The PDK used here is IHP SG13G2 with a modified .lib file: the timing, capacitance and power values were changed, while the .lef, .gds and wire RC files are unchanged. All results below are for the modified .lib, and differ from what the original PDK gives.

## config.mk

```make
export PLATFORM = ihp-sg13g2
export DESIGN_NAME = irq_vector_unit
export DESIGN_NICKNAME = d
export VERILOG_FILES = /design/src/rtl/irq_vector_unit.sv
export SDC_FILE = /design/constraint.sdc
export NUM_CORES = 1
export LEC_CHECK = 0
export BUFFER_PORTS_ARGS = -buffer_cell sg13g2_buf_2
export CORE_UTILIZATION = 57
export DETAILED_ROUTE_END_ITERATION = 6
export LIB_FILES = /design/modified/sg13g2_stdcell_typ_1p20V_25C.lib
export PLACE_DENSITY_LB_ADDON = 0.08
export SLEW_MARGIN = 40
export SYNTH_ARGS = -nofsm -noshare
export SYNTH_HDL_FRONTEND = slang
export SYNTH_SLANG_ARGS = --single-unit
```

## constraint.sdc

```tcl
create_clock -name clk -period 1.7 [get_ports clk]
set_input_delay 0 -clock clk [delete_from_list [all_inputs] [get_ports clk]]
set_output_delay 0 -clock clk [all_outputs]
set_load 0.03 [all_outputs]
```

## src/rtl/irq_vector_unit.sv

```systemverilog
// Interrupt-acknowledge vector unit: on a CPU iack rising edge it acks the router,
// then drives the selected (or spurious) vector byte until iack drops or times out.
module irq_vector_unit #(
    parameter int NUM_SLOTS      = 5,
    parameter int SLOT_IDX_WIDTH = 3,
    parameter int CFG_ADDR_WIDTH = 8,
    parameter int TIMEOUT_CYCLES = 255
) (
    input  logic                      clk,
    input  logic                      rst,
    input  logic                      irq_int_active,
    input  logic [SLOT_IDX_WIDTH-1:0] irq_int_slot,
    input  logic                      cpu_iack,
    output logic                      irq_ack,
    output logic                      vec_oe,
    output logic [7:0]                vec_data,
    input  logic                      cfg_wr_en,
    input  logic                      cfg_rd_en,
    input  logic [CFG_ADDR_WIDTH-1:0] cfg_addr,
    input  logic [31:0]               cfg_wdata,
    output logic [31:0]               cfg_rdata
);
    localparam logic [CFG_ADDR_WIDTH-1:0] SPUR_ADDR    = CFG_ADDR_WIDTH'(NUM_SLOTS);
    localparam logic [CFG_ADDR_WIDTH-1:0] STATUS_ADDR  = CFG_ADDR_WIDTH'(NUM_SLOTS + 1);
    localparam logic [7:0]                TIMEOUT_LAST = 8'(TIMEOUT_CYCLES - 1);

    typedef enum logic [1:0] {
        IDLE     = 2'd0,
        ACK      = 2'd1,
        DRIVE    = 2'd2,
        WAIT_REL = 2'd3
    } state_t;

    state_t      state_r;
    logic [7:0]  vector_r [NUM_SLOTS];
    logic [7:0]  spur_vec_r;
    logic [7:0]  spur_count_r;
    logic [7:0]  drive_cnt_r;
    logic        timeout_flag_r;
    logic        iack_q_r;
    logic        spur_cycle_r;

    logic        iack_rise_s;
    logic        status_clr_s;
    logic        sel_spur_s;
    logic [7:0]  sel_vec_s;
    logic [31:0] rd_data_s;
    logic        wdata_unused_s;

    assign iack_rise_s    = cpu_iack & ~iack_q_r;
    assign status_clr_s   = cfg_wr_en && (cfg_addr == STATUS_ADDR);
    assign wdata_unused_s = ^cfg_wdata[31:8];

    // Vector selection: a slot hit only when the router reports an active in-range slot.
    always_comb begin
        sel_vec_s  = spur_vec_r;
        sel_spur_s = 1'b1;
        for (int i = 0; i < NUM_SLOTS; i++) begin
            if (irq_int_active && (irq_int_slot == SLOT_IDX_WIDTH'(i))) begin
                sel_vec_s  = vector_r[i];
                sel_spur_s = 1'b0;
            end else begin
                sel_vec_s  = sel_vec_s;
                sel_spur_s = sel_spur_s;
            end
        end
    end

    // Config read decode; unmapped addresses read zero.
    always_comb begin
        rd_data_s = 32'd0;
        if (cfg_addr == SPUR_ADDR) begin
            rd_data_s = {24'd0, spur_vec_r};
        end else if (cfg_addr == STATUS_ADDR) begin
            rd_data_s = {23'd0, timeout_flag_r, spur_count_r};
        end else begin
            for (int i = 0; i < NUM_SLOTS; i++) begin
                if (cfg_addr == CFG_ADDR_WIDTH'(i)) begin
                    rd_data_s = {24'd0, vector_r[i]};
                end else begin
                    rd_data_s = rd_data_s;
                end
            end
        end
    end

    // Vector configuration registers.
    always_ff @(posedge clk) begin
        if (rst) begin
            for (int i = 0; i < NUM_SLOTS; i++) begin
                vector_r[i] <= 8'd0;
            end
            spur_vec_r <= 8'd0;
        end else begin
            for (int i = 0; i < NUM_SLOTS; i++) begin
                if (cfg_wr_en && (cfg_addr == CFG_ADDR_WIDTH'(i))) begin
                    vector_r[i] <= cfg_wdata[7:0];
                end
            end
            if (cfg_wr_en && (cfg_addr == SPUR_ADDR)) begin
                spur_vec_r <= cfg_wdata[7:0];
            end
        end
    end

    // Registered read port: data only in the cycle after a read strobe.
    always_ff @(posedge clk) begin
        if (rst) begin
            cfg_rdata <= 32'd0;
        end else begin
            cfg_rdata <= cfg_rd_en ? rd_data_s : 32'd0;
        end
    end

    // Acknowledge sequencer with status bookkeeping; a status clear beats any update.
    always_ff @(posedge clk) begin
        if (rst) begin
            state_r        <= IDLE;
            irq_ack        <= 1'b0;
            vec_oe         <= 1'b0;
            vec_data       <= 8'd0;
            spur_count_r   <= 8'd0;
            timeout_flag_r <= 1'b0;
            drive_cnt_r    <= 8'd0;
            iack_q_r       <= 1'b0;
            spur_cycle_r   <= 1'b0;
        end else begin
            iack_q_r <= cpu_iack;
            irq_ack  <= 1'b0;
            case (state_r)
                IDLE: begin
                    vec_oe <= 1'b0;
                    if (iack_rise_s) begin
                        state_r      <= ACK;
                        vec_data     <= sel_vec_s;
                        spur_cycle_r <= sel_spur_s;
                        irq_ack      <= ~sel_spur_s;
                    end
                end
                ACK: begin
                    state_r     <= DRIVE;
                    vec_oe      <= 1'b1;
                    drive_cnt_r <= 8'd0;
                end
                DRIVE: begin
                    if (!cpu_iack) begin
                        state_r <= IDLE;
                        vec_oe  <= 1'b0;
                    end else if (drive_cnt_r == TIMEOUT_LAST) begin
                        state_r <= WAIT_REL;
                        vec_oe  <= 1'b0;
                    end else begin
                        drive_cnt_r <= drive_cnt_r + 8'd1;
                    end
                end
                WAIT_REL: begin
                    vec_oe <= 1'b0;
                    if (!cpu_iack) begin
                        state_r <= IDLE;
                    end
                end
                default: begin
                    state_r <= IDLE;
                    vec_oe  <= 1'b0;
                end
            endcase

            if (status_clr_s) begin
                spur_count_r   <= 8'd0;
                timeout_flag_r <= 1'b0;
            end else begin
                if ((state_r == ACK) && spur_cycle_r && (spur_count_r != 8'hFF)) begin
                    spur_count_r <= spur_count_r + 8'd1;
                end
                if ((state_r == DRIVE) && cpu_iack && (drive_cnt_r == TIMEOUT_LAST)) begin
                    timeout_flag_r <= 1'b1;
                end
            end
        end
    end
endmodule

```

## ihp-sg13g2_excerpts/config.mk

```make
# From ihp-sg13g2/config.mk (excerpt)
# A value set with ?= is a default, which the design's own settings replace.
export DONT_USE_CELLS += \
sg13g2_lgcp_1 \
sg13g2_sighold \
sg13g2_slgcp_1 \
sg13g2_dfrbp_2
export CORE_MARGIN ?= 17.5
export PLACE_DENSITY ?= 0.65
export MIN_ROUTING_LAYER    ?= Metal2
export MAX_ROUTING_LAYER    ?= Metal5
```

## ihp-sg13g2_excerpts/tech.lef

```lef
# From ihp-sg13g2/lef/sg13g2_tech.lef (excerpt)
LAYER Metal2
  TYPE ROUTING ;
  DIRECTION VERTICAL ;
  PITCH 0.48 ;
  WIDTH 0.20 ;
END Metal2
LAYER Metal3
  TYPE ROUTING ;
  DIRECTION HORIZONTAL ;
  PITCH 0.42 ;
  WIDTH 0.20 ;
END Metal3
LAYER Metal4
  TYPE ROUTING ;
  DIRECTION VERTICAL ;
  PITCH 0.48 ;
  WIDTH 0.20 ;
END Metal4
LAYER Metal5
  TYPE ROUTING ;
  DIRECTION HORIZONTAL ;
  PITCH 0.42 ;
  WIDTH 0.20 ;
END Metal5
# From ihp-sg13g2/lef/sg13g2_stdcell.lef (excerpt)
SITE CoreSite
  CLASS CORE ;
  SIZE 0.48 BY 3.78 ;
END CoreSite
```

## ihp-sg13g2_excerpts/setRC.tcl

```tcl
# From ihp-sg13g2/setRC.tcl (excerpt)
# Resistance in kohm and capacitance in pF, per um of wire. Final timing uses extracted values instead.
set_layer_rc -layer Metal2 -resistance 2.53519E-03 -capacitance 1.69121E-04
set_layer_rc -layer Metal3 -resistance 1.54329E-03 -capacitance 1.82832E-04
set_layer_rc -layer Metal4 -resistance 6.31424E-04 -capacitance 1.66454E-04
set_layer_rc -layer Metal5 -resistance 6.84051E-04 -capacitance 8.57431E-05
set_wire_rc -signal -resistance 2.07259E-03 -capacitance 1.73072E-04
set_wire_rc -clock -resistance 2.48603E-03 -capacitance 1.44812E-04
```

## ihp-sg13g2_excerpts/modified/cells.lib

```liberty
/* Modified .lib (not the original IHP SG13G2 values) */
/* Excerpt of the modified library that the flow read. It holds, for a selection of cell families,
   the type with the most instances after synthesis (run 1). It also covers part of the worst setup
   path after layout (run 1). Delay tables are given for some arcs of that path, cut to the rows and
   columns near its slews and loads. Further tables are examples, with their first few index points
   only. Everything else is left out. */
/* /design/modified/sg13g2_stdcell_typ_1p20V_25C.lib (modified) */
library (sg13g2_stdcell_typ_1p20V_25C) {
  delay_model : table_lookup;
  capacitive_load_unit (1,pf);
  leakage_power_unit : "1pW";
  time_unit : "1ns";
  voltage_unit : "1V";
  nom_voltage : 1.2;
  power_lut_template (POWER_7x7ds1) {
    variable_1 : input_transition_time;
    variable_2 : total_output_net_capacitance;
  }
  lu_table_template (TIMING_DELAY_7x7ds1) {
    variable_1 : input_net_transition;
    variable_2 : total_output_net_capacitance;
  }
  power_lut_template (passive_POWER_7x1ds1) {
    variable_1 : input_transition_time;
  }
  cell (sg13g2_a21oi_1) {
    area : 9.072;
    cell_leakage_power : 61.8176;
    pin (Y) {
      direction : "output";
      function : "!((A1*A2)+B1)";
      internal_power () {
        related_pin : "B1";
        rise_power (POWER_7x7ds1) {
          index_1 ("0.0186, 0.0966");
          index_2 ("0.001, 0.0234, 0.039");
          values ( \
            "0.00321898, 0.00386123, 0.00380199", \
            "0.00313366, 0.00350401, 0.00357296" \
          );
        }
      }
    }
    pin (A1) {
      direction : "input";
      capacitance : 0.0037674;
      rise_capacitance : 0.0037324;
      fall_capacitance : 0.0038024;
    }
    pin (A2) {
      direction : "input";
      capacitance : 0.00381186;
      rise_capacitance : 0.00386977;
      fall_capacitance : 0.00375395;
    }
    pin (B1) {
      direction : "input";
      capacitance : 0.00359786;
      rise_capacitance : 0.003686;
      fall_capacitance : 0.00350974;
    }
  }
  cell (sg13g2_a21oi_2) {
    area : 14.5152;
    pin (Y) {
      direction : "output";
      function : "!((A1*A2)+B1)";
      timing () {
        related_pin : "A1";
        timing_sense : negative_unate;
        timing_type : combinational;
        cell_rise (TIMING_DELAY_7x7ds1) {
          index_1 ("0.0186, 0.0966");
          index_2 ("0.001, 0.0468");
          values ( \
            "0.0482388, 0.201728", \
            "0.0760466, 0.238309" \
          );
        }
      }
    }
    pin (A1) {
      direction : "input";
      capacitance : 0.0072663;
      rise_capacitance : 0.00719764;
      fall_capacitance : 0.00733495;
    }
    pin (A2) {
      direction : "input";
      capacitance : 0.00760035;
      rise_capacitance : 0.0077142;
      fall_capacitance : 0.0074865;
    }
    pin (B1) {
      direction : "input";
      capacitance : 0.00705014;
      rise_capacitance : 0.00722706;
      fall_capacitance : 0.0068732;
    }
  }
  cell (sg13g2_and2_1) {
    area : 9.072;
    cell_leakage_power : 134.858;
    pin (X) {
      direction : "output";
      function : "(A*B)";
      timing () {
        related_pin : "A";
        timing_sense : positive_unate;
        timing_type : combinational;
        cell_rise (TIMING_DELAY_7x7ds1) {
          index_1 ("0.0186, 0.0966, 0.174");
          index_2 ("0.001, 0.0234");
          values ( \
            "0.079557, 0.162098", \
            "0.118185, 0.201894", \
            "0.143533, 0.228234" \
          );
        }
      }
    }
    pin (A) {
      direction : "input";
      capacitance : 0.0021866;
      rise_capacitance : 0.00218816;
      fall_capacitance : 0.00218504;
    }
    pin (B) {
      direction : "input";
      capacitance : 0.00218106;
      rise_capacitance : 0.00222697;
      fall_capacitance : 0.00213516;
    }
  }
  cell (sg13g2_buf_1) {
    area : 7.2576;
    cell_leakage_power : 118.039;
    pin (X) {
      direction : "output";
      function : "A";
    }
    pin (A) {
      direction : "input";
      capacitance : 0.00221812;
      rise_capacitance : 0.00224688;
      fall_capacitance : 0.00218937;
    }
  }
  cell (sg13g2_buf_2) {
    area : 9.072;
    pin (X) {
      direction : "output";
      function : "A";
      timing () {
        related_pin : "A";
        timing_sense : positive_unate;
        timing_type : combinational;
        cell_fall (TIMING_DELAY_7x7ds1) {
          index_1 ("0.0186, 0.0966");
          index_2 ("0.001, 0.0468");
          values ( \
            "0.0811934, 0.163015", \
            "0.129447, 0.212998" \
          );
        }
      }
    }
    pin (A) {
      direction : "input";
      capacitance : 0.00256687;
      rise_capacitance : 0.00260974;
      fall_capacitance : 0.00252401;
    }
  }
  cell (sg13g2_dfrbpq_1) {
    area : 48.9888;
    cell_leakage_power : 331.835;
    pin (Q) {
      direction : "output";
      function : "IQ";
      timing () {
        related_pin : "CLK";
        timing_sense : non_unate;
        timing_type : rising_edge;
        cell_rise (TIMING_DELAY_7x7ds1) {
          index_1 ("0.0186, 0.0966");
          index_2 ("0.001, 0.0234");
          values ( \
            "0.140681, 0.1994", \
            "0.174495, 0.233732" \
          );
        }
      }
    }
    pin (CLK) {
      direction : "input";
      capacitance : 0.00337901;
      rise_capacitance : 0.00362261;
      fall_capacitance : 0.00309481;
      internal_power () {
        rise_power (passive_POWER_7x1ds1) {
          index_1 ("0.0186, 0.0966");
          values ( \
            "0.0124829, 0.0120464" \
          );
        }
      }
    }
    pin (D) {
      direction : "input";
      capacitance : 0.00173194;
      rise_capacitance : 0.00171963;
      fall_capacitance : 0.00174426;
    }
    pin (RESET_B) {
      direction : "input";
      capacitance : 0.00620573;
      rise_capacitance : 0.00621784;
      fall_capacitance : 0.00619562;
    }
    ff (IQ,IQN) {
      clear : "RESET_B'";
      clocked_on : "CLK";
      next_state : "D";
    }
  }
  cell (sg13g2_dlygate4sd3_1) {
    area : 16.3296;
    pin (X) {
      direction : "output";
      function : "A";
      timing () {
        related_pin : "A";
        timing_sense : positive_unate;
        timing_type : combinational;
        cell_rise (TIMING_DELAY_7x7ds1) {
          index_1 ("0.0186, 0.0966");
          index_2 ("0.001, 0.0234");
          values ( \
            "0.458918, 0.56253", \
            "0.51294, 0.616603" \
          );
        }
        cell_fall (TIMING_DELAY_7x7ds1) {
          index_1 ("0.0186, 0.0966");
          index_2 ("0.001, 0.0234");
          values ( \
            "0.477377, 0.581279", \
            "0.53476, 0.63863" \
          );
        }
      }
    }
    pin (A) {
      direction : "input";
      capacitance : 0.00147171;
      rise_capacitance : 0.0014535;
      fall_capacitance : 0.00148994;
    }
  }
  cell (sg13g2_inv_1) {
    area : 5.4432;
    cell_leakage_power : 44.1022;
    pin (Y) {
      direction : "output";
      function : "!(A)";
      timing () {
        related_pin : "A";
        timing_sense : negative_unate;
        timing_type : combinational;
        cell_rise (TIMING_DELAY_7x7ds1) {
          index_1 ("0.0186, 0.0966");
          index_2 ("0.001, 0.0234, 0.039");
          values ( \
            "0.0215929, 0.0891417, 0.134544", \
            "0.0418251, 0.133748, 0.180959" \
          );
        }
      }
    }
    pin (A) {
      direction : "input";
      capacitance : 0.00249468;
      rise_capacitance : 0.0025397;
      fall_capacitance : 0.00244967;
    }
  }
  cell (sg13g2_mux4_1) {
    area : 38.1024;
    cell_leakage_power : 381.279;
    pin (X) {
      direction : "output";
      function : "(A0*(!S0*!S1))+(A1*(S0*!S1))+(A2*(!S0*S1))+(A3*(S0*S1))";
      timing () {
        related_pin : "A0";
        timing_sense : positive_unate;
        timing_type : combinational;
        cell_rise (TIMING_DELAY_7x7ds1) {
          index_1 ("0.0186, 0.0966");
          index_2 ("0.001, 0.0234");
          values ( \
            "0.215864, 0.340965", \
            "0.2676, 0.392913" \
          );
        }
      }
    }
    pin (A0) {
      direction : "input";
      capacitance : 0.00322758;
      rise_capacitance : 0.00327802;
      fall_capacitance : 0.00317715;
    }
    pin (A1) {
      direction : "input";
      capacitance : 0.0032013;
      rise_capacitance : 0.00324864;
      fall_capacitance : 0.00315397;
    }
    pin (A2) {
      direction : "input";
      capacitance : 0.00322602;
      rise_capacitance : 0.00327445;
      fall_capacitance : 0.00317759;
    }
    pin (A3) {
      direction : "input";
      capacitance : 0.00329766;
      rise_capacitance : 0.00334473;
      fall_capacitance : 0.00325058;
    }
    pin (S0) {
      direction : "input";
      capacitance : 0.00956858;
      rise_capacitance : 0.0114036;
      fall_capacitance : 0.0077336;
    }
    pin (S1) {
      direction : "input";
      capacitance : 0.00582094;
      rise_capacitance : 0.00588503;
      fall_capacitance : 0.00575685;
    }
  }
  cell (sg13g2_nand2_1) {
    area : 7.2576;
    cell_leakage_power : 57.6844;
    pin (Y) {
      direction : "output";
      function : "!(A*B)";
      internal_power () {
        related_pin : "B";
        rise_power (POWER_7x7ds1) {
          index_1 ("0.0186, 0.0966, 0.174");
          index_2 ("0.001, 0.0234, 0.039");
          values ( \
            "0.00326086, 0.00350749, 0.00346623", \
            "0.00300584, 0.00327993, 0.00328862", \
            "0.00320032, 0.00317684, 0.00323887" \
          );
        }
      }
    }
    pin (A) {
      direction : "input";
      capacitance : 0.00308795;
      rise_capacitance : 0.00313257;
      fall_capacitance : 0.00304332;
    }
    pin (B) {
      direction : "input";
      capacitance : 0.00318659;
      rise_capacitance : 0.00331275;
      fall_capacitance : 0.00306041;
    }
  }
  cell (sg13g2_nand2_2) {
    area : 10.8864;
    pin (Y) {
      direction : "output";
      function : "!(A*B)";
      timing () {
        related_pin : "B";
        timing_sense : negative_unate;
        timing_type : combinational;
        cell_fall (TIMING_DELAY_7x7ds1) {
          index_1 ("0.174, 0.3294, 0.6408");
          index_2 ("0.001, 0.0468, 0.078");
          values ( \
            "0.070019, 0.199686, 0.269236", \
            "0.0865633, 0.250966, 0.328865", \
            "0.108058, 0.331135, 0.426777" \
          );
        }
      }
    }
    pin (A) {
      direction : "input";
      capacitance : 0.00598303;
      rise_capacitance : 0.00608212;
      fall_capacitance : 0.00588396;
    }
    pin (B) {
      direction : "input";
      capacitance : 0.00611305;
      rise_capacitance : 0.00636897;
      fall_capacitance : 0.00585713;
    }
  }
  cell (sg13g2_nor2b_1) {
    area : 9.072;
    cell_leakage_power : 121.14;
    pin (Y) {
      direction : "output";
      function : "!(A+!B_N)";
    }
    pin (A) {
      direction : "input";
      capacitance : 0.0026019;
      rise_capacitance : 0.00266767;
      fall_capacitance : 0.00253613;
    }
    pin (B_N) {
      direction : "input";
      capacitance : 0.00201668;
      rise_capacitance : 0.00204356;
      fall_capacitance : 0.00198981;
    }
  }
  cell (sg13g2_nor4_2) {
    area : 21.7728;
    pin (Y) {
      direction : "output";
      function : "!(A+B+C+D)";
      timing () {
        related_pin : "B";
        timing_sense : negative_unate;
        timing_type : combinational;
        cell_rise (TIMING_DELAY_7x7ds1) {
          index_1 ("0.174, 0.3294, 0.6408");
          index_2 ("0.001, 0.0468");
          values ( \
            "0.157181, 0.454891", \
            "0.181297, 0.497571", \
            "0.210395, 0.57351" \
          );
        }
      }
    }
    pin (A) {
      direction : "input";
      capacitance : 0.0051254;
      rise_capacitance : 0.00506619;
      fall_capacitance : 0.00518461;
    }
    pin (B) {
      direction : "input";
      capacitance : 0.00508827;
      rise_capacitance : 0.00507283;
      fall_capacitance : 0.00510371;
    }
    pin (C) {
      direction : "input";
      capacitance : 0.00504813;
      rise_capacitance : 0.00507313;
      fall_capacitance : 0.00502313;
    }
    pin (D) {
      direction : "input";
      capacitance : 0.00492523;
      rise_capacitance : 0.00508963;
      fall_capacitance : 0.00476084;
    }
  }
  cell (sg13g2_o21ai_1) {
    area : 9.072;
    cell_leakage_power : 129.173;
    pin (Y) {
      direction : "output";
      function : "!((A1+A2)*B1)";
      timing () {
        related_pin : "A1";
        timing_sense : negative_unate;
        timing_type : combinational;
        cell_rise (TIMING_DELAY_7x7ds1) {
          index_1 ("0.0186, 0.0966, 0.174");
          index_2 ("0.001, 0.0234, 0.039");
          values ( \
            "0.110288, 0.368985, 0.546124", \
            "0.157325, 0.422453, 0.600059", \
            "0.187909, 0.468212, 0.646468" \
          );
        }
      }
    }
    pin (A1) {
      direction : "input";
      capacitance : 0.00397843;
      rise_capacitance : 0.00408773;
      fall_capacitance : 0.00386913;
    }
    pin (A2) {
      direction : "input";
      capacitance : 0.00394191;
      rise_capacitance : 0.0041625;
      fall_capacitance : 0.00372132;
    }
    pin (B1) {
      direction : "input";
      capacitance : 0.00378736;
      rise_capacitance : 0.00389355;
      fall_capacitance : 0.00368118;
    }
  }
  cell (sg13g2_or3_1) {
    area : 12.7008;
    cell_leakage_power : 96.3192;
    pin (X) {
      direction : "output";
      function : "(A+B+C)";
      timing () {
        related_pin : "A";
        timing_sense : positive_unate;
        timing_type : combinational;
        cell_fall (TIMING_DELAY_7x7ds1) {
          index_1 ("0.0186, 0.0966");
          index_2 ("0.0234, 0.039");
          values ( \
            "0.332654, 0.393251", \
            "0.376115, 0.437283" \
          );
        }
      }
    }
    pin (A) {
      direction : "input";
      capacitance : 0.00280177;
      rise_capacitance : 0.00281319;
      fall_capacitance : 0.00279035;
    }
    pin (B) {
      direction : "input";
      capacitance : 0.00272984;
      rise_capacitance : 0.00276953;
      fall_capacitance : 0.00269015;
    }
    pin (C) {
      direction : "input";
      capacitance : 0.00259533;
      rise_capacitance : 0.00269934;
      fall_capacitance : 0.00249132;
    }
  }
  cell (sg13g2_tiehi) {
    area : 7.2576;
    cell_leakage_power : 31.3557;
    pin (L_HI) {
      direction : "output";
      function : "1";
    }
  }
  cell (sg13g2_xnor2_1) {
    area : 14.5152;
    cell_leakage_power : 120.756;
    pin (Y) {
      direction : "output";
      function : "!(A^B)";
      timing () {
        related_pin : "A";
        timing_sense : non_unate;
        timing_type : combinational;
        cell_rise (TIMING_DELAY_7x7ds1) {
          index_1 ("0.0186, 0.0966");
          index_2 ("0.001, 0.0234, 0.039");
          values ( \
            "0.0859458, 0.294536, 0.436628", \
            "0.129462, 0.345361, 0.488029" \
          );
        }
      }
    }
    pin (A) {
      direction : "input";
      capacitance : 0.00573423;
      rise_capacitance : 0.00576808;
      fall_capacitance : 0.00570037;
    }
    pin (B) {
      direction : "input";
      capacitance : 0.00519008;
      rise_capacitance : 0.0052118;
      fall_capacitance : 0.00516835;
    }
  }
}
```

# results with the modified .lib
After elaboration in Yosys (flattened, before gate mapping)
Memory sizes are Yosys's and may differ from the RTL's.
Index checks and enable logic that the tools add are counted.

operators by class
  add/subtract/negate cells = 2
  equal/unequal tests = 20
  muxes and demuxes = 50
  bitwise operators = 11
  reductions and logical operators = 29

operator list
  operator               number
  $mux W8                15
  $mux W9                4
  $eq A8 B3 Y1 const B   3
  $mux W1                24
  $add A8 B1 Y8 const B  2
  $eq A8 B2 Y1 const B   2
  $logic_and A1 B1 Y1    16
  $pmux W8 S2            1
  $eq A8 B1 Y1 const B   1
  $eq A8 B8 Y1 const B   1
  $logic_not A8 Y1       1
  $mux W2                4
  $ne A2 B2 Y1 const B   4
  $ne A8 B8 Y1 const B   1
  $pmux W2 S4            1
  $reduce_or A8 Y1       1
  $eq A3 B2 Y1 const B   2
  $reduce_and A3 Y1      2
  $reduce_or A2 Y1       3
  $reduce_or A3 Y1       2
  $not A1 Y1             5
  $or A1 B1 Y1           5
  $eq A2 B2 Y1 const B   2
  $eq A3 B1 Y1 const B   1
  other kinds (9)        9

word-level totals
  register bits = 71
  RAM bits = 40
  input bits = 49
  output and inout bits = 42
  memories = 1

memories
  name      words  width  rd ports  clocked after Yosys merged registers in  write ports  line  source
  vector_r  5      8      5         0                                        5            35    logic [7:0] vector_r [NUM_SLOTS];

Logic depth before layout (Yosys ltp)
Gate-level depths: netlist (run 1).

  word-level depth = 8
  gate-level depth with buffers = 7

Least setup slack after synthesis (run 1)
OpenSTA, ideal clock, no wires.

  kind = reg2reg
  from = register state_r[1]
  to = register vec_data[0]
  library setup time = 0.129 ns
  data arrival time = 1.128 ns
  required time = 1.571 ns
  slack = 0.443 ns
  stages on the path, launching flop included = 8
  period minus slack after synthesis = 1.257 ns
  path through = dfrbpq_1 -> buf_8 -> or3_1 -> buf_2 -> nor4_2 -> buf_2 -> a22oi_1 -> o21ai_1

on the way
  word-level cells in the longest chain between the ends = 2

RTL lines
  item                         line  source
  start: declaration           34    state_t state_r;
  start signal: assignment     118   state_r <= IDLE;
  start signal: assignment     134   state_r <= ACK;
  start signal: assignment     141   state_r <= DRIVE;
  $logic_not A2 Y1             130   case (state_r)
  $reduce_and A2 Y1 (no line)  -
  end signal: assignment       135   vec_data <= sel_vec_s;
  end: declaration             16    output logic [7:0] vec_data,

No other way between the ends.
A chain may end at the register's enable or synchronous reset.

Worst setup path after layout (run 1)
  from = input port cfg_addr[4]
  to = register spur_vec_r[4]

on the way
  word-level cells in the longest chain between the ends = 2

RTL lines
  item                    line  source
  start: declaration      19    input logic [CFG_ADDR_WIDTH-1:0] cfg_addr,
  $eq A8 B3 Y1            100   if (cfg_wr_en && (cfg_addr == SPUR_ADDR)) begin
  $logic_and A1 B1 Y1     100
  end signal: assignment  101   spur_vec_r <= cfg_wdata[7:0];
  end: declaration        36    logic [7:0] spur_vec_r;

No other way between the ends.

Cells and area after synthesis (run 1), for the excerpt's cell types
cells by type
  library cell      number  total area (um^2)
  nand2_1           96      696.7
  dfrbpq_1          88      4311.0
  a21oi_1           70      635.0
  buf_1             49      355.6
  nor2b_1           24      217.7
  o21ai_1           20      181.4
  mux4_1            12      457.2
  inv_1             10      54.4
  a21oi_2           8       116.1
  nand2_2           8       87.1
  buf_2             8       72.6
  nor4_2            7       152.4
  or3_1             7       88.9
  and2_1            6       54.4
  xnor2_1           2       29.0
  tiehi             1       7.3
  other types (20)  118     1419.9
  total             534     8937.0

Cell delays on the worst setup path of the routed design (run 1)
Extracted parasitics: loads include the wires, and delays are computed at the effective capacitance, not at the whole load.

start of the path
  kind = in2reg
  input arrival = 0.0000 ns

arc by arc
  library cell   arc      edges         wire delay to the input (ns)  input transition (ns)  load (pF)  cell delay (ns)
  buf_2          A -> X   fall -> fall  0.0000                        0.0001                 0.0100     0.0857
  or3_1          A -> X   fall -> fall  0.0001                        0.0362                 0.0329     0.3789
  nor4_2         B -> Y   fall -> rise  0.0006                        0.1923                 0.0211     0.2916
  nand2_2        B -> Y   rise -> fall  0.0001                        0.2510                 0.0026     0.0835
  dlygate4sd3_1  A -> X   fall -> fall  0.0000                        0.0470                 0.0086     0.5335
  a21oi_2        A1 -> Y  fall -> rise  0.0001                        0.0702                 0.0022     0.0709
  dlygate4sd3_1  A -> X   rise -> rise  0.0000                        0.0767                 0.0045     0.5151

end of the path
  data arrival time = 1.9603 ns
  required time = 2.0616 ns
  slack = 0.1013 ns

# results with the modified .lib
==> results of run 1 <==
## critical path, stage by stage
cell           delay [ns]
buf_2                0.09
or3_1                0.38
nor4_2               0.29
nand2_2              0.08
dlygate4sd3_1        0.53
a21oi_2              0.07
dlygate4sd3_1        0.52
## Yosys cell counts, drive strengths merged
master  count
nand3b      3
dfrbpq     88
tielo       1
nand2b     12
mux2        9
mux4       12
nand4      12
nor3        9
nand2     104
tiehi       1
and2        6
a22oi      20
a21o        7
nand3       4
o21ai      20
a21oi      78
or2         4
nor2b      24
inv        10
nor4        7
buf        67
or3         7
nor2       14
xnor2       2
a221oi      5
and4        5
xor2        1
and3        2
## registers in the layout (all words and copies together), names as in the netlist
name	cells
spur_vec_r	8
vector_r	40
vec_oe	1
timeout_flag_r	1
vec_data	8
drive_cnt_r	8
irq_ack	1
cfg_rdata	9
state_r	2
iack_q_r	1
spur_cycle_r	1
spur_count_r	8
## cell families (layout without fill, tap and decap cells)
| logic type | Yosys count | count (layout) | share of synthesized area [%] |
|---|---|---|---|
| buf+inv | 77 | 132 | 7.78 |
| xor+xnor | 3 | 3 | 0.487 |
| compound gates | 130 | 130 | 14.7 |
| mux | 21 | 21 | 6.94 |
| simple gates | 213 | 213 | 21.7 |
| other cells | 2 | 111 | 0.162 |
| flops | 88 | 88 | 48.2 |
## area by class of cell
type / instances / share of cell area, %
Multi-Input combinational cell: 367 / 37.0
Inverter: 10 / 0.515
Timing Repair Buffer: 97 / 9.26
Sequential cell: 88 / 40.8
Clock buffer: 25 / 4.80
Tie cell: 111 / 7.62
## worst max path at each step
stage,end,slack [ns],depth (start not counted)
floorplan,vec_data[0],0.44,7
detailed placement,cfg_rdata[7],0.16,6
CTS,spur_vec_r[4],0.13,7
global placement,cfg_rdata[5],0.25,6
finish,spur_vec_r[4],0.10,7
global route,spur_vec_r[4],0.03,7
## per-layer routing
metal | up-vias | track usage, % | part of all wire, %
Metal1 | 2125 | - | -
Metal2 | 1817 | 24.2 | 54
Metal3 | 105 | 14.4 | 43
Metal4 | 0 | 0.0353 | 3.1
Metal5 | - | 0 | 0
## power breakdown
group,internal (W),switching [W]
clock network,0.00104,0.000595
registers,0.00316,0.00000630
logic,0.000118,0.000178
total,0.00432,0.000779
## layout by cell type, fill, tap and decap left out
cell / n
a21o_1: 7
a21oi_1: 70
a21oi_2: 8
a221oi_1: 5
a22oi_1: 20
and2_1: 6
and3_2: 2
and4_1: 5
buf_1: 28
buf_2: 48
buf_4: 10
buf_8: 16
dfrbpq_1: 88
dlygate4sd3_1: 20
inv_1: 10
mux2_1: 9
mux4_1: 12
nand2_1: 96
nand2_2: 8
nand2b_1: 11
nand2b_2: 1
nand3_1: 4
nand3b_1: 3
nand4_1: 12
nor2_1: 14
nor2b_1: 24
nor3_1: 8
nor3_2: 1
nor4_2: 7
o21ai_1: 20
or2_1: 4
or3_1: 7
tiehi: 88
tielo: 23
xnor2_1: 2
xor2_1: 1
## per-stage QoR
step,setup slack [ns],std cells
5_1_grt,0.0320,698
2_1_floorplan,0.443,643
6_report,0.101,698
3_3_place_gp,0.251,653
3_5_place_dp,0.159,653
4_1_cts,0.125,698
==> summary.md, run 1 <==
| Metric | Value |
|---|---|
| DRT iter0 DRCs | 261 |
| RSZ-0062 raised after global routing | false |
| Share of cells above drive strength 1 | 14.5% |
| Max Root-Sink Buffers | 2 |
| Seq cells post-synth | 88 |
| Count of pins over their slew limit | 0 |
| Setup violators final | 0 |
| Worst Hold Class | in2reg |
| Clock skew | 0.00317 ns |
| Distinct cells, synth | 36 |
| Top Ports | 91 |
| Power Total | 0.00510 W |
| Final Cell Area | 10600 um^2 |
| Crit end category | register |
| Routed vias | 4047 |
| PostCTS Resize Cnt | 0 |
| Multi-input gate area | 3920 um^2 |
| Hold Path Stages | 5 |
| DP Area | 9740 um^2 |
| # hold bufs at CTS | 20 |
| Register area share after synthesis | 48.2% |
| DR WL/cell | 24.8 um |
| Final hold violations | 0 |
| Final worst path period share | 94.0% |
| PwrDens | 482 nW/um^2 |
| Initial DRT Pass Iterations | 5 |
| Critical R2R Launch | state_r[1] |
| Area Overhead vs Synth | 18.3% |
| Synth Warn # | 1 |
| Effective utilization at floorplan | 59.2% |
| Post-CTS setup buffers | 0 |
| Synth area leader | dfrbpq_1 |
| Number of remaining DRC errors | 0 |
| Top post-synthesis cells by area | dfrbpq_1, nand2_1, a21oi_1, mux4_1, buf_1 |
| Port Buffer Count | 43 |
| Fmax | 625 MHz |
| Routed Metal2 length | 9260 um |
| Run status | finished with violations |
| H-tree depth | 4 |
| # diodes | 0 |
| Clk sink count | 88 |
| Violated checks | fanout limit |
| Nets | 741 |
| Die Width | 160 um |
| Number of global-route vias before repair | 4144 |
| Top cell type's share of synthesized area | 48.2% |
| Max-cap violations | 0 |
| Total congestion overflow | 0 |
| Root Driver | buf_4 |
| Setup Total Neg Slack | 0 ns |
| Hold Slack | 0.0148 ns |
| Initial antenna violation count | 0 |
| Filler cells | 710 |
| Die H | 160 um |
| WL Metal4 | 541 um |
| Post-Route WL | 17300 um |
| Utilization after layout | 70.1% |
| Register area | 4310 um^2 |
| Leakage | 213 nW |
| Pin count of the biggest net entering global routing | 17 |
| First-pass GRT wire length | 27600 um |
| DR WL Metal3 | 7490 um |
| Worst R2R End | vec_data[6] |
| Worst Reg-to-Reg Cells | 4 |
| Hpwl dp | 13400 um |
| CP Launch Point | cfg_addr[4] |
| Crit path launch type | input port |
| Slew HR | 80.4% |
| CTS clock-pin slew for the worst setup and hold paths | 0.05 ns |
| Mapped cell area | 8940 um^2 |
| Clock Latency Late Sink | 0.47 ns |
| CP required | 2.06 ns |
| Period minus WS final | 1.60 ns |
| Hold Path Sink | spur_count_r[1] |
| Reg-to-reg slack, setup | 0.23 ns |
| Peak supply drop | 7.59 mV |
| Cell count after synthesis | 534 |
| Core Box Area | 15100 um^2 |
| Hold Crit Start | cfg_addr[3] |
| Total clock buffers created by CTS | 17 |
| Syn Area/Cell | 16.7 um^2 |
| # Taps | 0 |
| CTS tree | done |
| GRT Util Overall | 9.35% |
| Max-fanout violation count | 1 |
| Final Wtd Congestion | 0.527 |
| Crit Path Max Fanout | 5 |
| Routed vias/inst | 5.80 |
| Die area | 25700 um^2 |
| Arrival time worst endpoint | 1.96 ns |
| Setup CP Type | in2reg |
| Row cnt | 32 |
| Worst slew pin tran | 0.491 ns |
| Final ANT Viol Nets | 0 |
(Power assumes the default switching activity.)
==> run 2, diff against run 1 <==
- CORE_UTILIZATION: 57 -> 58
- CTS_BUF_LIST: default -> sg13g2_buf_4 sg13g2_buf_8
# results with the modified .lib
==> run 2 against run 1 <==
  * The run still ends with fanout limit unresolved
  * Flip-flop and latch count stayed put
  * Via count grew 0.62%
  * First-iteration DRC count up 6.9%
  * Sequential power is essentially flat
  * Sequential share of layout area grew 0.084 points
  * Wire length decreased by 0.62%
  * Critical path depth is the same
  * Die area fell by 1.3%
  * Clock power about the same
  * Fmax grew 7.4%
  * Combinational power about the same
==> summary.md, run 2 (same netlist as run 1, synthesis figures left out) <==
| Metric | Value |
|---|---|
| Initial antenna violation count | 0 (unchanged) |
| Multi-input gate area | 3920 um^2 (unchanged) |
| Effective utilization at floorplan | 59.7% (+0.46 points) |
| Critical R2R Launch | state_r[1] |
| Max FFs per register | 40 (unchanged) |
| Post-Route WL | 17200 um (-0.62%) |
| DR WL/cell | 24.6 um (-0.62%) |
| Clock skew | 0.00494 ns (+0.00177 ns) |
| PwrDens | 480 nW/um^2 (-0.28%) |
| Most frequent cells in the layout | nand2_1, dfrbpq_1, tiehi, a21oi_1, buf_2 |
| RSZ-0062 raised after global routing | false |
| First-pass GRT wire length | 27100 um (-2.1%) |
| Share of cells above drive strength 1 | 13.9% (-0.57 points) |
| Final worst path period share | 87.6% (-6.5 points) |
| Row cnt | 32 (unchanged) |
| Routed vias | 4072 (+0.62%) |
| Hold Crit Start | cfg_addr[2] |
| CP required | 2.06 ns (about the same) |
| CTS clock-pin slew for the worst setup and hold paths | 0.05 ns (about the same) |
| Slew HR | 79.5% (-0.95 points) |
| Port Buffer Count | 43 (unchanged) |
| Filler cells | 738 (+3.9%) |
| Biggest register | vector_r |
| Violated checks | fanout limit |
| Hpwl dp | 13300 um (-1.1%) |
| Final ANT Viol Nets | 0 (unchanged) |
| Most common cell after layout, fill and taps aside | nand2_1 |
| Register area | 4310 um^2 (unchanged) |
| Clock Latency Late Sink | 0.46 ns (about the same) |
| Peak supply drop | 5.37 mV (-29%) |
| Core Box Area | 15000 um^2 (-0.77%) |
| Leakage | 205 nW (-4.1%) |
| PostCTS Resize Cnt | 0 (unchanged) |
| Crit path launch type | input port |
| Crit end category | register |
| Worst Hold Class | in2reg |
| Nets | 741 (unchanged) |
| Initial DRT Pass Iterations | 4 (-1) |
| Top Ports | 91 (unchanged) |
| Pin count of the biggest net entering global routing | 17 (unchanged) |
| Max-fanout violation count | 1 (unchanged) |
| Fmax | 672 MHz (+7.4%) |
| Die area | 25300 um^2 (-1.3%) |
| CP Launch Point | irq_int_slot[0] |
| Number of global-route vias before repair | 4107 (-0.89%) |
| Gr busiest metal | Metal2 |
| Total clock buffers created by CTS | 17 (unchanged) |
| GRT Util Overall | 9.32% (-0.033 points) |
| Period minus WS final | 1.49 ns (-0.110 ns) |
| Count of pins over their slew limit | 0 (unchanged) |
| Die H | 159 um (-0.68%) |
| Worst slew pin tran | 0.515 ns (+0.0238 ns) |
| Final Wtd Congestion | 0.520 (-1.3%) |
| # Taps | 0 (unchanged) |
| # diodes | 0 (unchanged) |
| CTS tree | done |
| Die Width | 159 um (-0.68%) |
| Number of remaining DRC errors | 0 (unchanged) |
| Setup CP Type | in2reg |
| Total congestion overflow | 0 (unchanged) |
| Routed vias/inst | 5.83 (+0.62%) |
| Grt Metal4 use | 0% (-0.035 points) |
| Final hold violations | 0 (unchanged) |
| Root Driver | buf_4 |
| Crit Path Max Fanout | 8 (+3) |
| GR Layer Usage Metal3 | 14.5% (+0.19 points) |
| Arrival time worst endpoint | 1.85 ns (-0.11 ns) |
| GRT Metal2 Usage | 23.8% (-0.36 points) |
| Clk sink count | 88 (unchanged) |
| Area Overhead vs Synth | 18.1% |
| Setup Total Neg Slack | 0 ns (unchanged) |
| Utilization after layout | 70.5% (+0.40 points) |
| Max-cap violations | 0 (unchanged) |
| Max Root-Sink Buffers | 2 (unchanged) |
| Run status | finished with violations |
| Setup violators final | 0 (unchanged) |
| DRT iter0 DRCs | 279 (+6.9%) |
| Largest regs | vector_r: 40 flops, cfg_rdata: 9 flops |
| H-tree depth | 4 (unchanged) |
run 2: what timing repair did:
| item | CTS | global route |
|---|---|---|
| hold endpoints to repair | 62 | 0 |
| hold buffers | 19 | 0 |
| setup buffers | 0 | 0 |
run 2: critical path, cell delays in order:
cell	delay, ns
buf_2	0.20
buf_1	0.23
o21ai_1	0.20
nand2_1	0.07
dlygate4sd3_1	0.52
nor3_1	0.10
dlygate4sd3_1	0.52
run 2: metal layers:
metal | share of wire, % | routed length (um)
Metal4 | 3.4 | 577
Metal3 | 44 | 7620
Metal5 | 0 | 0
Metal2 | 52 | 8980
run 2: worst paths after layout:
check,endpoint,slack (ns),depth (start not counted)
worst max-delay path,irq_ack,0.21,7
worst min-delay path,cfg_rdata[4],0.02,4
worst max register to register,vec_data[0],0.25,4
worst min register to register,cfg_rdata[8],0.29,2
run 2: area by class of cell:
| type | instances | area share [%] |
|---|---|---|
| clock buffers | 25 | 4.81 |
| multi-input cells | 367 | 37.1 |
| flip-flops and latches | 88 | 40.8 |
| tie cells | 111 | 7.63 |
| inverters | 10 | 0.516 |
| repair buffers | 97 | 9.08 |
run 2: power breakdown:
| group | internal, W | switching [W] |
|---|---|---|
| combinational | 0.000120 | 0.000178 |
| sequential | 0.00316 | 0.00000586 |
| clock | 0.00104 | 0.000570 |
| total | 0.00432 | 0.000754 |
run 2: through the flow:
stage	worst slack [ns]	hold slack, ns	instances	instance area [um^2]	power [W]
2_1_floorplan	0.443	0.0928	643	9730	0.00344
3_3_place_gp	0.301	0.218	654	9740	0.00347
3_5_place_dp	0.279	0.225	654	9740	0.00347
4_1_cts	0.214	0.00391	698	10600	0.00509
5_1_grt	0.137	0.00820	698	10600	0.00521
6_report	0.211	0.0176	698	10600	0.00507
==> run 3, diff against run 2 <==
- ABC_CLOCK_PERIOD_IN_PS: default -> 1700
- CORE_UTILIZATION: 58 -> 32
# results with the modified .lib
==> run 3 against run 2 <==
  * The run still ends with fanout limit unresolved
  * Sequential power barely moved
  * Clock skew is essentially flat
  * Non-clock buffer count down 2
  * Largest cell class unchanged
  * Largest power group unchanged
==> summary.md, run 3 (same netlist as run 1, synthesis figures left out) <==
| Metric | Value |
|---|---|
| GRT Util Overall | 6.26% (-3.1 points) |
| Hold Crit Start | cfg_addr[3] |
| CTS tree | done |
| Violated checks | fanout limit |
| Hold Path Stages | 5 (+1) |
| Count of pins over their slew limit | 0 (unchanged) |
| Critical R2R Launch | state_r[1] |
| Most frequent cells in the layout | nand2_1, dfrbpq_1, tiehi, a21oi_1, buf_2 |
| Pin count of the biggest net entering global routing | 17 (unchanged) |
| Most common cell after layout, fill and taps aside | nand2_1 |
| Worst Hold Class | in2reg |
| Worst Reg-to-Reg Cells | 5 (+1) |
| Final worst path period share | 84.2% (-3.4 points) |
| Final Wtd Congestion | 0.483 (-7.0%) |
| Setup violators final | 0 (unchanged) |
| Largest regs | vector_r: 40 flops, cfg_rdata: 9 flops |
| Power Total | 0.00510 W (+0.65%) |
| PwrDens | 484 nW/um^2 (+0.81%) |
| # diodes | 0 (unchanged) |
| Top Ports | 91 (unchanged) |
| Setup Total Neg Slack | 0 ns (unchanged) |
| Hold Slack | 0.0972 ns (+0.0795 ns) |
| Clk sink count | 88 (unchanged) |
| Die H | 202 um (+27%) |
| Port Buffer Count | 43 (unchanged) |
| Reg-to-reg slack, setup | 0.28 ns (+0.03 ns) |
| Critical path's top delay family | buffers and inverters |
| Initial antenna violation count | 0 (unchanged) |
| Final hold violations | 0 (unchanged) |
| Levels on crit path | 6 (-1) |
| # hold bufs at CTS | 14 (-5) |
| RSZ-0062 raised after global routing | false |
| Routed vias | 3932 (-3.4%) |
| Row cnt | 43 (+34%) |
| Final Cell Area | 10500 um^2 (-0.16%) |
| Worst slew pin tran | 0.533 ns (+0.0178 ns) |
| Worst R2R End | vec_data[5] |
| Routed vias/inst | 5.65 (-3.2%) |
| Share of cells above drive strength 1 | 14.7% (+0.76 points) |
| Total clock buffers created by CTS | 17 (unchanged) |
| # Taps | 0 (unchanged) |
| Core Box Area | 27100 um^2 (+81%) |
| Initial DRT Pass Iterations | 4 (unchanged) |
| Crit path launch type | input port |
| Leakage | 607 nW (+200%) |
| Die area | 40900 um^2 (+61%) |
| CP max stage cell | dlygate4sd3_1 |
| Max incr delay on CP | 0.46 ns (-0.06 ns) |
| CP required | 1.90 ns (-0.16 ns) |
| Setup CP Type | in2reg |
| Hold Path Sink | spur_count_r[4] |
| Number of remaining DRC errors | 0 (unchanged) |
| Number of global-route vias before repair | 4200 (+2.3%) |
| Hpwl dp | 14900 um (+12%) |
| Arrival time worst endpoint | 1.63 ns (-0.22 ns) |
| CTS clock-pin slew for the worst setup and hold paths | 0.04 ns (about the same) |
| Routed Metal2 length | 9620 um (+7.1%) |
| WL Metal4 | 89 um (-85%) |
| Utilization after layout | 38.9% (-32 points) |
| CP bufs+invs | 5 (+1) |
| Crit end category | register |
| Final ANT Viol Nets | 0 (unchanged) |
| Post-Route WL | 18600 um (+8.1%) |
| CP Cell Sequence | dlygate4sd3_1 > buf_2 > buf_1 > buf_1 > buf_1 > a21oi_1 |
| DP Area | 9790 um^2 (+0.58%) |
| First-pass GRT wire length | 28800 um (+6.5%) |
| Clock skew | 0.00480 ns (-0.000135 ns) |
| PostCTS Resize Cnt | 0 (unchanged) |
| Max Root-Sink Buffers | 2 (unchanged) |
| Slew HR | 78.7% (-0.71 points) |
| Max FFs per register | 40 (unchanged) |
| Max-cap violations | 0 (unchanged) |
| Die Width | 202 um (+27%) |
| Clock Latency Late Sink | 0.32 ns (-0.14 ns) |
| H-tree depth | 4 (unchanged) |
| Area Overhead vs Synth | 17.9% |
| Critical Path Most Common Cell | buf_1 |
| Crit Path Max Fanout | 8 (unchanged) |
| Period minus WS final | 1.43 ns (-0.0573 ns) |
| DR WL/cell | 26.7 um (+8.5%) |
| Total congestion overflow | 0 (unchanged) |
| Biggest register | vector_r |
| Nets | 739 (-0.27%) |
| Root Driver | buf_8 |
| Post-CTS setup buffers | 0 (unchanged) |
| Fmax | 699 MHz (+4.0%) |
| Peak supply drop | 9.63 mV (+79%) |
| Effective utilization at floorplan | 33.0% (-27 points) |
| Max-fanout violation count | 1 (unchanged) |
| Run status | finished with violations |
| DR WL Metal3 | 8870 um (+16%) |
| DRT iter0 DRCs | 185 (-34%) |
[run 3: changes by cell type in the layout (fill, tap and decap cells not counted)]
cell and delta:
dlygate4sd3_1 -5, buf_1 -2, buf_2 +2, buf_8 +2, buf_4 +1
[run 3: area by class of cell]
class | count | area (um^2)
clock buffers | 25 | 517
fillers | 1742 | 16500
inverters | 10 | 54.4
multi-input cells | 367 | 3920
flip-flops and latches | 88 | 4310
tie cells | 111 | 806
repair buffers | 95 | 933
[run 3: stage by stage]
| stage | instances | worst slack (ns) |
|---|---|---|
| after floorplan | 643 | 0.443 |
| after global placement | 657 | 0.285 |
| after detailed placement | 657 | 0.239 |
| after CTS | 696 | 0.264 |
| after global routing | 696 | 0.141 |
| final | 696 | 0.268 |
[run 3: how the worst max path moves through the flow]
stage,from,endpoint,slack [ns]
CTS,state_r[1],vec_data[5],0.26
global placement,cfg_addr[0],cfg_rdata[3],0.29
floorplan,state_r[1],vec_data[0],0.44
detailed placement,cfg_addr[0],cfg_rdata[3],0.24
finish,rst,vector_r[0][16],0.27
global route,state_r[1],vec_data[5],0.14
[run 3: where the power goes]
group          switching, W  internal (W)
Combinational      0.000178      0.000115
Clock              0.000589       0.00105
Sequential       0.00000641       0.00317
[run 3: routing by layer]
layer / share of wire, % / global-route usage, %
Metal2: 52 / 14.5
Metal4: 0.48 / 0
Metal5: 0 / 0
Metal3: 48 / 10.9
[run 3: worst reg2reg max path, stage by stage, from the launching register on]
cell and delay (ns):
dfrbpq_1 0.20, or3_1 0.36, nor2_1 0.10, o21ai_1 0.10, buf_1 0.25, o21ai_1 0.26
